$ cat src/rtl/pipe_reg_chain.sv
// pipe_reg_chain: a DEPTH-stage elastic register chain, WIDTH bits per stage,
// with a valid/ready handshake at both ends and an occupancy count.
// Empty stages (bubbles) collapse, so the chain stalls only when it is full
// and the consumer is backpressuring. out_data comes straight from the last
// register, so there is no combinational path from in_data to out_data.
// The only combinational path from the consumer to the producer is the ready chain.
// Optional feature: define PIPE_FLUSH_EN to add a synchronous flush input.
// A flush drops every held word and blocks input for that cycle.
module pipe_reg_chain #(
  parameter int               WIDTH      = 8,
  parameter int               DEPTH      = 4,
  parameter logic [WIDTH-1:0] RESET_DATA = '0
) (
  input  logic                       clk,
  input  logic                       rst_n,
`ifdef PIPE_FLUSH_EN
  input  logic                       flush,
`endif
  input  logic                       in_valid,
  output logic                       in_ready,
  input  logic [WIDTH-1:0]           in_data,
  output logic                       out_valid,
  input  logic                       out_ready,
  output logic [WIDTH-1:0]           out_data,
  output logic [$clog2(DEPTH+1)-1:0] count
);

  localparam int CW = $clog2(DEPTH + 1);

  // Stage 0 is the input side; stage DEPTH-1 drives the output port.
  logic [DEPTH-1:0] vld;
  logic [WIDTH-1:0] dat [DEPTH];

  // A stage may load a new word when its content leaves this cycle.
  logic [DEPTH-1:0] adv;

  // Word offered to each stage by the stage that feeds it.
  logic [DEPTH-1:0] up_valid;
  logic [WIDTH-1:0] up_data [DEPTH];

  logic flush_now;
  logic in_xfer;
  logic out_xfer;

`ifdef PIPE_FLUSH_EN
  assign flush_now = flush;
`else
  assign flush_now = 1'b0;
`endif

  // The recursive advance term !vld[i+1] | adv[i+1] unrolls to "consumer is ready,
  // or some stage downstream of i is empty". That form avoids a combinational loop
  // through the adv vector itself.
  always_comb begin
    adv = '0;
    for (int i = 0; i < DEPTH; i++) begin
      logic hole;
      hole = 1'b0;
      for (int j = i + 1; j < DEPTH; j++) begin
        if (!vld[j]) begin
          hole = 1'b1;
        end
      end
      adv[i] = out_ready | hole;
    end
  end

  // Connect each stage to its upstream neighbour; stage 0 is fed by the input port.
  always_comb begin
    for (int i = 0; i < DEPTH; i++) begin
      if (i == 0) begin
        up_valid[i] = in_valid;
        up_data[i]  = in_data;
      end else begin
        up_valid[i] = vld[i-1];
        up_data[i]  = dat[i-1];
      end
    end
  end

  assign in_ready  = !flush_now && (!vld[0] || adv[0]);
  assign out_valid = vld[DEPTH-1];
  assign out_data  = dat[DEPTH-1];
  assign in_xfer   = in_valid && in_ready;
  assign out_xfer  = out_valid && out_ready;

  // Stage registers: load from upstream when empty or draining, otherwise hold.
  // Data is only captured alongside a valid word, so bubbles never overwrite data.
  always_ff @(posedge clk or negedge rst_n) begin
    if (!rst_n) begin
      vld <= '0;
      for (int i = 0; i < DEPTH; i++) begin
        dat[i] <= RESET_DATA;
      end
    end else if (flush_now) begin
      vld <= '0;
    end else begin
      for (int i = 0; i < DEPTH; i++) begin
        if (!vld[i] || adv[i]) begin
          vld[i] <= up_valid[i];
          if (up_valid[i]) begin
            dat[i] <= up_data[i];
          end
        end
      end
    end
  end

  // Occupancy: +1 per accept, -1 per delivery.
  // The count cannot leave 0..DEPTH because the handshake blocks overflow and underflow.
  always_ff @(posedge clk or negedge rst_n) begin
    if (!rst_n) begin
      count <= '0;
    end else if (flush_now) begin
      count <= '0;
    end else begin
      case ({in_xfer, out_xfer})
        2'b10:   count <= count + CW'(1);
        2'b01:   count <= count - CW'(1);
        default: count <= count;
      endcase
    end
  end

endmodule
$ cat config.mk
export PLATFORM = asap7
export DESIGN_NAME = pipe_reg_chain
export DESIGN_NICKNAME = d
export VERILOG_FILES = /design/src/rtl/pipe_reg_chain.sv
export SDC_FILE = /design/constraint.sdc
export NUM_CORES = 1
export LEC_CHECK = 0
export ABC_AREA = 1
export BUFFER_PORTS_ARGS = -buffer_cell BUFx2_ASAP7_75t_R
export CORE_MARGIN = 0.75
export CORE_UTILIZATION = 35
export CORNER = WC
export DETAILED_ROUTE_END_ITERATION = 8
export REMOVE_ABC_BUFFERS = 1
export SLEW_MARGIN = 20
export SYNTH_ARGS = -nofsm -noshare
export SYNTH_HDL_FRONTEND = slang
export SYNTH_SLANG_ARGS = --single-unit
$ cat constraint.sdc
# times in ps, capacitances in fF
create_clock -name clk -period 360 [get_ports clk]
set_clock_uncertainty 5 [all_clocks]
set_input_delay 36 -clock clk [delete_from_list [all_inputs] [get_ports clk]]
set_output_delay 36 -clock clk [all_outputs]
set_load 2 [all_outputs]
$ cat asap7_excerpts/config.mk
# Some lines of asap7/config.mk
# A value set with ?= is a default, which the design's own settings replace.
export DONT_USE_CELLS          = *x1p*_ASAP7* *xp*_ASAP7*
export DONT_USE_CELLS          += SDF* ICG*
export IO_PLACER_H             ?= M4
export IO_PLACER_V             ?= M5
export PLACE_DENSITY ?= 0.60
export MIN_ROUTING_LAYER       ?= M2
export MIN_CLK_ROUTING_LAYER   ?= M4
export MAX_ROUTING_LAYER       ?= M7
$ cat asap7_excerpts/tech.lef
# Some lines of asap7/lef/asap7_tech_1x_201209.lef
LAYER M1
  TYPE ROUTING ;
  DIRECTION VERTICAL ;
  PITCH 0.036 ;
  WIDTH 0.018 ;
END M1
LAYER M2
  TYPE ROUTING ;
  DIRECTION HORIZONTAL ;
  WIDTH 0.018 ;
  PITCH 0.045 0.036 ;
END M2
LAYER M3
  TYPE ROUTING ;
  DIRECTION VERTICAL ;
  PITCH 0.036 ;
  WIDTH 0.018 ;
END M3
LAYER M4
  TYPE ROUTING ;
  DIRECTION HORIZONTAL ;
  PITCH 0.048 ;
  WIDTH 0.024 ;
END M4
LAYER M5
  TYPE ROUTING ;
  DIRECTION VERTICAL ;
  PITCH 0.048 ;
  WIDTH 0.024 ;
END M5
LAYER M6
  TYPE ROUTING ;
  DIRECTION HORIZONTAL ;
  PITCH 0.064 ;
  WIDTH 0.032 ;
END M6
LAYER M7
  TYPE ROUTING ;
  DIRECTION VERTICAL ;
  PITCH 0.064 ;
  WIDTH 0.032 ;
  TYPE ROUTING ;
  DIRECTION VERTICAL ;
END M7
# Some lines of asap7/lef/asap7sc7p5t_28_R_1x_220121a.lef
SITE asap7sc7p5t
  CLASS CORE ;
  SIZE 0.054 BY 0.270 ;
END asap7sc7p5t
$ cat asap7_excerpts/setRC.tcl
# Some lines of asap7/setRC.tcl
# kohm/um and fF/um, for estimates until the routed wires are extracted.
set_layer_rc -layer M2 -resistance 4.62311E-02 -capacitance 1.84542E-01
set_layer_rc -layer M3 -resistance 3.63251E-02 -capacitance 1.53955E-01
set_layer_rc -layer M4 -resistance 2.03083E-02 -capacitance 1.89434E-01
set_layer_rc -layer M5 -resistance 1.93005E-02 -capacitance 1.71593E-01
set_layer_rc -layer M6 -resistance 1.18619E-02 -capacitance 1.76146E-01
set_layer_rc -layer M7 -resistance 1.25311E-02 -capacitance 1.47030E-01
set_wire_rc -signal -resistance 3.23151E-02 -capacitance 1.73323E-01
set_wire_rc -clock -resistance 5.13971E-02 -capacitance 1.44549E-01
$ cat asap7_excerpts/cells.lib
/* An excerpt, not the whole library; the values are those that the flow read. It holds, for a
   selection of cell families, the type with the most instances after synthesis of run 1. It also
   covers part of the worst setup path after synthesis of run 1. Some of that path's arcs have their
   delay table, with only the index points near the path's slews and loads. Where several tables fit
   an arc's edges, the slowest sets its delay; tables that set no delay on this path are left out.
   All files have the units and conditions of the first. Other cells, attributes and tables are
   omitted. */
/* asap7/lib/NLDM/asap7sc7p5t_AO_RVT_SS_nldm_211120.lib.gz */
library (asap7sc7p5t_AO_RVT_SS_nldm_211120) {
  delay_model : table_lookup;
  capacitive_load_unit (1,ff);
  leakage_power_unit : "1pW";
  time_unit : "1ps";
  voltage_unit : "1V";
  nom_temperature : 100;
  nom_voltage : 0.63;
  operating_conditions (PVT_0P63V_100C) {
    process : 1;
    temperature : 100;
    voltage : 0.63;
  }
  cell (AO21x1_ASAP7_75t_R) {
    area : 0.08748;
    leakage_power () {
      value : 1595.57;
    }
    pin (Y) {
      direction : output;
      function : "(A1 * A2) + (B)";
      max_capacitance : 46.08;
    }
    pin (A1) {
      direction : input;
      capacitance : 0.514506;
      rise_capacitance : 0.514506;
      fall_capacitance : 0.50706;
    }
    pin (A2) {
      direction : input;
      capacitance : 0.528252;
      rise_capacitance : 0.528014;
      fall_capacitance : 0.528252;
    }
    pin (B) {
      direction : input;
      capacitance : 0.529141;
      rise_capacitance : 0.525341;
      fall_capacitance : 0.529141;
    }
  }
}
/* asap7/lib/NLDM/asap7sc7p5t_INVBUF_RVT_SS_nldm_220122.lib.gz */
library (asap7sc7p5t_INVBUF_RVT_SS_nldm_211120) {
  lu_table_template (delay_template_7x7_x1) {
    variable_1 : input_net_transition;
    variable_2 : total_output_net_capacitance;
  }
  cell (INVx1_ASAP7_75t_R) {
    area : 0.04374;
    leakage_power () {
      value : 707.158;
    }
    pin (Y) {
      direction : output;
      function : "!A";
      max_capacitance : 46.08;
    }
    pin (A) {
      direction : input;
      capacitance : 0.578766;
      rise_capacitance : 0.578766;
      fall_capacitance : 0.578112;
    }
  }
  cell (INVx2_ASAP7_75t_R) {
    area : 0.05832;
    pin (Y) {
      direction : output;
      function : "!A";
      max_capacitance : 92.16;
      timing () {
        related_pin : "A";
        timing_sense : negative_unate;
        timing_type : combinational;
        cell_fall (delay_template_7x7_x1) {
          index_1 ("20, 40, 80, 160");
          index_2 ("2.88, 5.76, 11.52");
          values ( \
            "16.7959, 23.8112, 37.7325", \
            "22.8326, 31.5101, 45.5291", \
            "31.2309, 43.3065, 60.842", \
            "42.288, 59.2652, 84.1483" \
          );
        }
      }
    }
    pin (A) {
      direction : input;
      capacitance : 1.10936;
      rise_capacitance : 1.10936;
      fall_capacitance : 1.10765;
    }
  }
}
/* asap7/lib/NLDM/asap7sc7p5t_OA_RVT_SS_nldm_211120.lib.gz */
library (asap7sc7p5t_OA_RVT_SS_nldm_211120) {
  lu_table_template (delay_template_7x7_x1) {
    variable_1 : input_net_transition;
    variable_2 : total_output_net_capacitance;
  }
  cell (OAI21x1_ASAP7_75t_R) {
    area : 0.11664;
    leakage_power () {
      value : 1909.21;
    }
    pin (Y) {
      direction : output;
      function : "(!A1 * !A2) + (!B)";
      max_capacitance : 46.08;
      timing () {
        related_pin : "A2";
        timing_sense : negative_unate;
        timing_type : combinational;
        cell_fall (delay_template_7x7_x1) {
          index_1 ("40, 80, 160");
          index_2 ("2.88, 5.76, 11.52");
          values ( \
            "29.7873, 42.5537, 67.5374", \
            "38.1555, 52.697, 78.3975", \
            "50.472, 68.7485, 98.4103" \
          );
        }
      }
    }
    pin (A1) {
      direction : input;
      capacitance : 1.02824;
      rise_capacitance : 1.02824;
      fall_capacitance : 1.01848;
    }
    pin (A2) {
      direction : input;
      capacitance : 0.874367;
      rise_capacitance : 0.874367;
      fall_capacitance : 0.872499;
    }
    pin (B) {
      direction : input;
      capacitance : 1.16756;
      rise_capacitance : 1.16664;
      fall_capacitance : 1.16756;
    }
  }
}
/* asap7/lib/NLDM/asap7sc7p5t_SEQ_RVT_SS_nldm_220123.lib */
library (asap7sc7p5t_SEQ_RVT_SS_nldm_220123) {
  lu_table_template (delay_template_7x7) {
    variable_1 : input_net_transition;
    variable_2 : total_output_net_capacitance;
  }
  cell (DFFASRHQNx1_ASAP7_75t_R) {
    area : 0.37908;
    leakage_power () {
      value : 4004.39;
    }
    pin (QN) {
      direction : output;
      function : "IQN";
      max_capacitance : 46.08;
      timing () {
        related_pin : "CLK";
        timing_sense : non_unate;
        timing_type : rising_edge;
        cell_rise (delay_template_7x7) {
          index_1 ("5, 10, 20");
          index_2 ("2.88, 5.76");
          values ( \
            "97.0244, 119.339", \
            "98.8772, 121.191", \
            "102.605, 124.919" \
          );
        }
      }
    }
    pin (CLK) {
      direction : input;
      capacitance : 0.433982;
      rise_capacitance : 0.433982;
      fall_capacitance : 0.433396;
    }
    pin (D) {
      direction : input;
      capacitance : 0.527811;
      rise_capacitance : 0.527811;
      fall_capacitance : 0.521693;
    }
    pin (RESETN) {
      direction : input;
      capacitance : 0.704025;
      rise_capacitance : 0.704025;
      fall_capacitance : 0.701066;
    }
    pin (SETN) {
      direction : input;
      capacitance : 1.02641;
      rise_capacitance : 1.02641;
      fall_capacitance : 1.0259;
    }
    ff (IQN,IQNN) {
      clear : "!SETN";
      clocked_on : "CLK";
      next_state : "!D";
      preset : "!RESETN";
    }
  }
}
/* asap7/lib/NLDM/asap7sc7p5t_SIMPLE_RVT_SS_nldm_211120.lib.gz */
library (asap7sc7p5t_SIMPLE_RVT_SS_nldm_211120) {
  lu_table_template (delay_template_7x7_x1) {
    variable_1 : input_net_transition;
    variable_2 : total_output_net_capacitance;
  }
  cell (NAND3x1_ASAP7_75t_R) {
    area : 0.16038;
    pin (Y) {
      direction : output;
      function : "(!A) + (!B) + (!C)";
      max_capacitance : 46.08;
      timing () {
        related_pin : "C";
        timing_sense : negative_unate;
        timing_type : combinational;
        cell_rise (delay_template_7x7_x1) {
          index_1 ("20, 40, 80");
          index_2 ("1.44, 2.88");
          values ( \
            "30.7018, 40.155", \
            "38.0944, 47.6489", \
            "51.6593, 62.7538" \
          );
        }
      }
    }
    pin (A) {
      direction : input;
      capacitance : 1.2053;
      rise_capacitance : 1.2042;
      fall_capacitance : 1.2053;
    }
    pin (B) {
      direction : input;
      capacitance : 1.17111;
      rise_capacitance : 1.17111;
      fall_capacitance : 1.12726;
    }
    pin (C) {
      direction : input;
      capacitance : 1.11928;
      rise_capacitance : 1.11928;
      fall_capacitance : 1.06684;
    }
  }
  cell (NOR2x1_ASAP7_75t_R) {
    area : 0.08748;
    leakage_power () {
      value : 1352.53;
    }
    pin (Y) {
      direction : output;
      function : "(!A * !B)";
      max_capacitance : 46.08;
    }
    pin (A) {
      direction : input;
      capacitance : 0.940205;
      rise_capacitance : 0.913092;
      fall_capacitance : 0.940205;
    }
    pin (B) {
      direction : input;
      capacitance : 0.955654;
      rise_capacitance : 0.955654;
      fall_capacitance : 0.953931;
    }
  }
  cell (XOR2x2_ASAP7_75t_R) {
    area : 0.16038;
    pin (Y) {
      direction : output;
      function : "(A * !B) + (!A * B)";
      max_capacitance : 92.16;
      timing () {
        related_pin : "A";
        timing_sense : negative_unate;
        timing_type : combinational;
        when : "B";
        cell_rise (delay_template_7x7_x1) {
          index_1 ("40, 80");
          index_2 ("1.44, 2.88, 5.76");
          values ( \
            "58.6494, 64.6361, 74.9699", \
            "67.591, 73.5733, 83.9488" \
          );
        }
      }
    }
    pin (A) {
      direction : input;
      capacitance : 0.847255;
      rise_capacitance : 0.783507;
      fall_capacitance : 0.847255;
    }
    pin (B) {
      direction : input;
      capacitance : 0.901156;
      rise_capacitance : 0.901156;
      fall_capacitance : 0.893152;
    }
  }
}
# Use of the excerpt's cells after synthesis of run 1
# synth_cells_by_type
cell_type	count	total_area_um2
DFFASRHQNx1	39	14.784
AO21x1	34	2.974
OAI21x1	19	2.216
NOR2x1	19	1.662
INVx1	18	0.787
NAND3x1	4	0.642
INVx2	2	0.117
XOR2x2	1	0.160
types not in the excerpt (14)	32	3.397
all cells	168	26.740

# Worst setup path after synthesis of run 1, arc by arc
# OpenSTA, ideal clock, no wires.
# synth_path_start
path_kind	register -> register
launch_clock_arrival_ps	0.0
# synth_path_arcs
cell_type	pins	edges	input_slew_ps	load_cap_fF	cell_delay_ps	out_arrival_ps
DFFASRHQNx1	CLK->QN	rise->rise	0.0	3.79	102.2	102.2
INVx2	A->Y	rise->fall	74.4	6.19	42.9	145.2
NAND3x1	C->Y	fall->rise	46.8	1.46	40.6	185.7
OAI21x1	A2->Y	rise->fall	45.6	3.28	32.8	218.5
XOR2x2	A->Y	fall->rise	42.2	2.53	63.7	282.2
XOR2x1	A->Y	rise->rise	28.2	0.53	31.4	313.5
# synth_capture
arrival_ps	313.5
required_time_ps	316.7
setup_slack_ps	3.2

==> results by group, run 1 <==
Status
  – Run status: complete, but fails checks
  – Violated checks: setup timing

CTS
  – CTS buffer count: 5
  – Clk root buf: BUFx2
  – CTS tree: done
  – Htree depth: 2
  – TritonCTS Sinks: 39
  – Clock transition at path regs: 53 ps
  – Worst-skew pair later-pin latency: 79 ps
  – Clock buffer depth: 2

Global routing
  – GR M4 Demand/Resource: 1.68%
  – First-pass GRT wire length: 632 um
  – GR Util M3: 8.51%
  – Largest net degree at the start of global routing: 18
  – Peak-usage layer in the global routing report: M2
  – Total global routing overflow: 0
  – Grt M2 use: 11.5%
  – GRT Total Usage: 4.79%
  – Number of global-route vias before repair: 1490

Synth
  – Adder-Cell Fraction of Synth Area: 0%
  – Area leader, netlist: DFFASRHQNx1
  – Synth Register Bits: 39
  – Avg Inst Size Synth: 0.159 um2
  – Post-synth top cells: 39 x DFFASRHQNx1, 34 x AO21x1, 19 x NOR2x1, 19 x OAI21x1, 18 x INVx1
  – Simple-Gate Fraction of Synth Area: 13.5%
  – Post-synthesis compound-gate area fraction: 20.8%
  – Mapped cell area: 26.7 um2
  – Synth top area share: 55.3%
  – Top post-synthesis cells by area: DFFASRHQNx1 55%, AO21x1 11%, OAI21x1 8.3%, NOR2x1 6.2%, INVx1 2.9%
  – Mapped Cells: 168
  – Syn. warnings: 1
  – Largest family of logic cells by synthesized area: compound AO/OA/AOI/OAI gates
  – Sequential element share of the synthesized area: 55.3%
  – Top_reg_cell synth: DFFASRHQNx1
  – Synth cell types: 22
  – Post-synthesis xor/xnor area fraction: 1.25%
  – Async set-or-reset flop fraction in the synthesized netlist: 100%
  – Top-count cell post-synth: DFFASRHQNx1

Power
  – Pwr Density: 8690 nW/um2
  – Static leakage: 284 nW
  – Max rail drop VDD: 0.00173 V

Floorplan
  – Die Y: 10.2 um
  – Boundary pin count: 25
  – Core ar.: 75.1 um2
  – Die X: 10.2 um
  – FP Rows: 32
  – Die area: 105 um2
  – Starting Density: 35.6%

Timing
  – PnR worst setup slack: -2.83 ps
  – Slew Limit Fails: 0
  – Fmax: 2760 MHz
  – Slew HR: 59.9%
  – Min cycle time layout: 363 ps
  – RSZ-0062 raised after global routing: true
  – Final Hold Viols: 0
  – Worst hold slack: 10.6 ps
  – Worst Tran Pin Value: 128 ps
  – Tcrit/Tclk final: 101%
  – Final setup vio count: 1

Placement
  – Port-buffer cells: 24
  – Placer congestion estimate: 0.538
  – Pre-CTS WS: 17.8 ps
  – Detailed placer's ending HPWL: 277 um

Cells and area
  – FILL cells: 416
  – Diode count: 0
  – Final net count: 269
  – Layout cell share with drive strength beyond 1: 29.1%
  – Area Overhead vs Synth: 27.1%

Route
  – Antenna Nets Post-Route: 0
  – Pre-Repair DR Iteration Count: 2
  – M4 routed WL: 18 um
  – M3 wire len: 163 um
  – DRT iter0 DRCs: 9
  – Drt total wl: 354 um
  – DRT M2 WL: 160 um
  – Vias per cell: 5.06
  – Drt drc: 0
  – WL per Instance: 1.10 um
  – Vias post-DR: 1628

Setup path
  – Worst-path maximum fanout: 2
  – Worst R2R Start: vld[3]$_DFFE_PN0P_
  – Reg2reg path depth: 5
  – Origin of the worst setup path: vld[3]$_DFFE_PN0P_
  – Setup crit end kind: primary output
  – Arr. time, crit path: 322 ps
  – Crit path kind: register to primary output
  – Data required, critical path: 319 ps
  – Worst setup SP type: register

Hold path
  – Hold Path Class: input pin to register
  – WHS Path Cells: 4
  – Start point of the worst min-delay path: in_valid

Run
  – Max Cap Violations: 0
## cell type report
| type | count | area (um2) | share of cell area, % |
|---|---|---|---|
| flip-flops and latches | 39 | 14.8 | 43.5 |
| clock buffers | 6 | 0.437 | 1.29 |
| tie cells | 39 | 1.71 | 5.02 |
| well taps | 64 | 1.87 | 5.49 |
| repair buffers | 59 | 4.65 | 13.7 |
| multi-input cells | 93 | 9.49 | 27.9 |
| clock inverters | 2 | 0.146 | 0.429 |
| inverters | 20 | 0.904 | 2.66 |
## worst max-delay path, cell delays in order, from the launching register on
cell and delay [ps]:
DFFASRHQNx1 110, NOR2x2 31, NAND2x2 25, NOR2x2 21, NAND2x1 23, BUFx3 34
## worst paths after layout
check                                                to  slack, ps
min in group asynchronous       out_data[6]$_DFFE_PN0P_         13
worst max register to register      dat[17]$_DFFE_PN0P_         11
worst min register to register      dat[14]$_DFFE_PN0P_         64
max in group asynchronous           dat[25]$_DFFE_PN0P_        290
worst min-delay path                 vld[0]$_DFFE_PN0P_         11
worst max-delay path                           in_ready         -3
## metal layers
metal	vias up	share of wire (%)
M2	904	45
M6	0	0
M5	0	3.4
M4	16	5.1
M3	42	46
M1	666	-
M7	-	0
## sequential cells by signal, indices dropped and copies added, names as in the netlist
signal    cells
dat          24
out_data      8
vld           4
count         3
## cells in the final DEF, fill, tap and decap left out
cell type	instances
BUFx6f	2
NOR2x2	2
BUFx12	1
TIEHIx1	39
AND2x2	1
NAND2x2	1
NAND3x1	4
OAI21x1	19
INVx3	2
NOR3x1	1
AOI22x1	1
AOI21x1	1
NOR2x1	19
AO21x2	1
XOR2x1	1
INVx1	18
BUFx2	59
XOR2x2	1
INVx2	2
BUFx3	3
NAND2x1	7
AO21x1	34
DFFASRHQNx1	39
## power breakdown
| group | leakage (nW) | switching (mW) | internal (mW) |
|---|---|---|---|
| Combinational | 186 | 0.0565 | 0.0501 |
| Sequential | 90.0 | 0.0183 | 0.123 |
| Clock | 7.78 | 0.0318 | 0.0151 |
## logic make-up after synthesis
group           Yosys count
buf+inv                  35
other cells               1
compound gates           56
flops                    39
xor+xnor                  2
simple gates             35
## metrics by stage
stage / cells / setup TNS, ps / power, mW / utilization (%) / instance area, um2
2_1_floorplan: 191 / -645 / 0.221 / - / 26.9
3_3_place_gp: 289 / 0 / 0.247 / 41.7 / 31.3
3_5_place_dp: 291 / 0 / 0.249 / 42.2 / 31.7
4_1_cts: 321 / -8.27 / 0.299 / 45.1 / 33.9
5_1_grt: 322 / -47.7 / 0.310 / 45.2 / 34.0
6_report: 322 / -2.83 / 0.296 / 45.2 / 34.0
## repair_timing
| item | 4_1_cts | 5_1_grt |
|---|---|---|
| pin swaps | 1 | 0 |
| hold buffers | 20 | 1 |
| setup buffers | 2 | 0 |
| endpoints found under the hold margin | 32 | 1 |
| gates resized for setup | 1 | 1 |
| endpoints found under the setup margin | 1 | 9 |
No activity file was read; power rests on OpenSTA's default activity.
==> inputs of run 2 (changes only) <==
--- a/config.mk
+++ b/config.mk
@@ -7,9 +7,11 @@
 export LEC_CHECK = 0
 export ABC_AREA = 1
 export BUFFER_PORTS_ARGS = -buffer_cell BUFx2_ASAP7_75t_R
+export CORE_ASPECT_RATIO = 1.75
 export CORE_MARGIN = 0.75
 export CORE_UTILIZATION = 35
 export CORNER = WC
+export CTS_BUF_LIST = BUFx8_ASAP7_75t_R
 export DETAILED_ROUTE_END_ITERATION = 8
 export REMOVE_ABC_BUFFERS = 1
 export SLEW_MARGIN = 20
==> results by group, run 2 (synthesized netlist as in run 1, its figures left out) <==
Status
  – Run status: finished clean

Route
  – Antenna Nets Post-Route: 0
  – Drt total wl: 362 um
  – Pre-Repair DR Iteration Count: 4
  – WL per Instance: 1.10 um
  – Vias post-DR: 1502
  – DRT iter0 DRCs: 19
  – Vias per cell: 4.58
  – Drt drc: 0

Cells and area
  – Diode count: 0
  – Final net count: 255
  – Most frequent cells in the layout: 39 x DFFASRHQNx1, 39 x TIEHIx1, 39 x BUFx2
  – Most flops, register: dat
  – FILL cells: 417
  – Layout cell share with drive strength beyond 1: 25.0%
  – Area Overhead vs Synth: 27.6%
  – Max FFs per register: 24

Setup path
  – CP dominant cell by count: NOR2x2
  – Arr. time, crit path: 379 ps
  – Setup crit end kind: register
  – Worst-path maximum fanout: 16
  – Critical-path top delay cell: DFFASRHQNx1
  – CP delay by family, top: flip-flops
  – Crit-path cells: NOR2x2, NAND2x2, NOR2x2, AOI21x1, BUFx6f, AO21x2
  – FF-to-FF setup slack: 14 ps
  – WP buf/inv: 1
  – Worst path max stage delay: 100 ps
  – Data required, critical path: 393 ps
  – Crit path kind: register to register
  – Worst setup SP type: register

Timing
  – Slew Limit Fails: 0
  – Min cycle time layout: 346 ps
  – TNS Setup: 0 ps
  – Tcrit/Tclk final: 96.1%
  – RSZ-0062 raised after global routing: true
  – Worst Tran Pin Value: 126 ps
  – Final setup vio count: 0
  – Fmax: 2890 MHz
  – Slew HR: 60.5%
  – Final Hold Viols: 0

Placement
  – Detailed placer's ending HPWL: 296 um
  – Placer congestion estimate: 0.480
  – Port-buffer cells: 24

Floorplan
  – Core ar.: 74.7 um2
  – Die area: 106 um2
  – Starting Density: 35.8%
  – Boundary pin count: 25
  – FP Rows: 42
  – Die Y: 13.1 um
  – Die X: 8.11 um

Power
  – Static leakage: 282 nW
  – Max rail drop VDD: 0.00256 V
  – Overall power: 0.320 mW
  – Pwr Density: 9370 nW/um2

Global routing
  – Total global routing overflow: 0
  – Number of global-route vias before repair: 1496
  – GRT Total Usage: 4.85%
  – First-pass GRT wire length: 637 um
  – Largest net degree at the start of global routing: 17

CTS
  – CTS tree: done
  – CTS buffer count: 5
  – Htree depth: 2
  – Clock transition at path regs: 23 ps
  – Worst-skew pair later-pin latency: 67 ps
  – Clock buffer depth: 2
  – Clk root buf: BUFx8
  – TritonCTS Sinks: 39

Hold path
  – Hold Path Class: input pin to register

Run
  – Max Cap Violations: 0
run 2: routing by layer:
metal / share of wire [%] / up-vias / routed length, um / track usage (%)
M1: - / 638 / - / -
M2: 32 / 802 / 115 / 8.07
M3: 58 / 43 / 209 / 11.0
M4: 4.7 / 19 / 17 / 1.52
M5: 5.5 / 0 / 20 / 3.11
M6: 0 / 0 / 0 / 0
M7: 0 / - / 0 / 0
run 2: timing repair:
action	in CTS	in global routing
pin swaps	0	1
gates resized for setup	0	3
setup endpoints to repair	1	1
hold buffers	10	0
endpoints found under the hold margin	21	0
setup buffers	1	0
run 2: through the flow:
stage               setup WS, ps  cell area (um2)  std cells  utilization (%)  hold slack [ps]
floorplan                  -65.1             26.9        191                -             2.75
global placement            16.5             31.8        307             42.6             67.2
detailed placement          12.8             32.2        309             43.1             48.4
CTS                         3.60             34.0        328             45.6             1.85
global route              -0.529             34.1        328             45.7             3.08
finish                      14.2             34.1        328             45.7             2.06
run 2: worst min-delay path: cells and delay by family:
| family | cells | cell delay (ps) |
|---|---|---|
| and+or+nand+nor | 1 | 15 |
| buffers and inverters | 2 | 45 |
run 2: power breakdown:
group          total [mW]  internal, mW  switching [mW]
Combinational       0.105        0.0486          0.0561
Clock              0.0723        0.0390          0.0333
Sequential          0.143         0.124          0.0183
Total               0.320         0.212           0.108
run 2: cell type report:
| cell class | instances | area, um2 | share of cell area (%) |
|---|---|---|---|
| inverters | 20 | 0.904 | 2.65 |
| multi-input cells | 93 | 9.55 | 28.0 |
| clock buffers | 5 | 0.875 | 2.56 |
| repair buffers | 45 | 3.66 | 10.7 |
| tie cells | 39 | 1.71 | 5.00 |
| well taps | 84 | 2.45 | 7.18 |
| clock inverters | 3 | 0.190 | 0.556 |
| flip-flops and latches | 39 | 14.8 | 43.3 |
run 2: final timing paths:
kind | startpoint | endpoint | cells after the start
hold reg to reg | dat[22]$_DFFE_PN0P_ | dat[14]$_DFFE_PN0P_ | 1
hold / removal | in_valid | vld[0]$_DFFE_PN0P_ | 3
min in group asynchronous | rst_n | out_data[0]$_DFFE_PN0P_ | 3
setup reg to reg | vld[3]$_DFFE_PN0P_ | dat[28]$_DFFE_PN0P_ | 6
max in group asynchronous | rst_n | count[1]$_DFFE_PN0P_ | 4
setup / recovery | vld[3]$_DFFE_PN0P_ | dat[28]$_DFFE_PN0P_ | 6
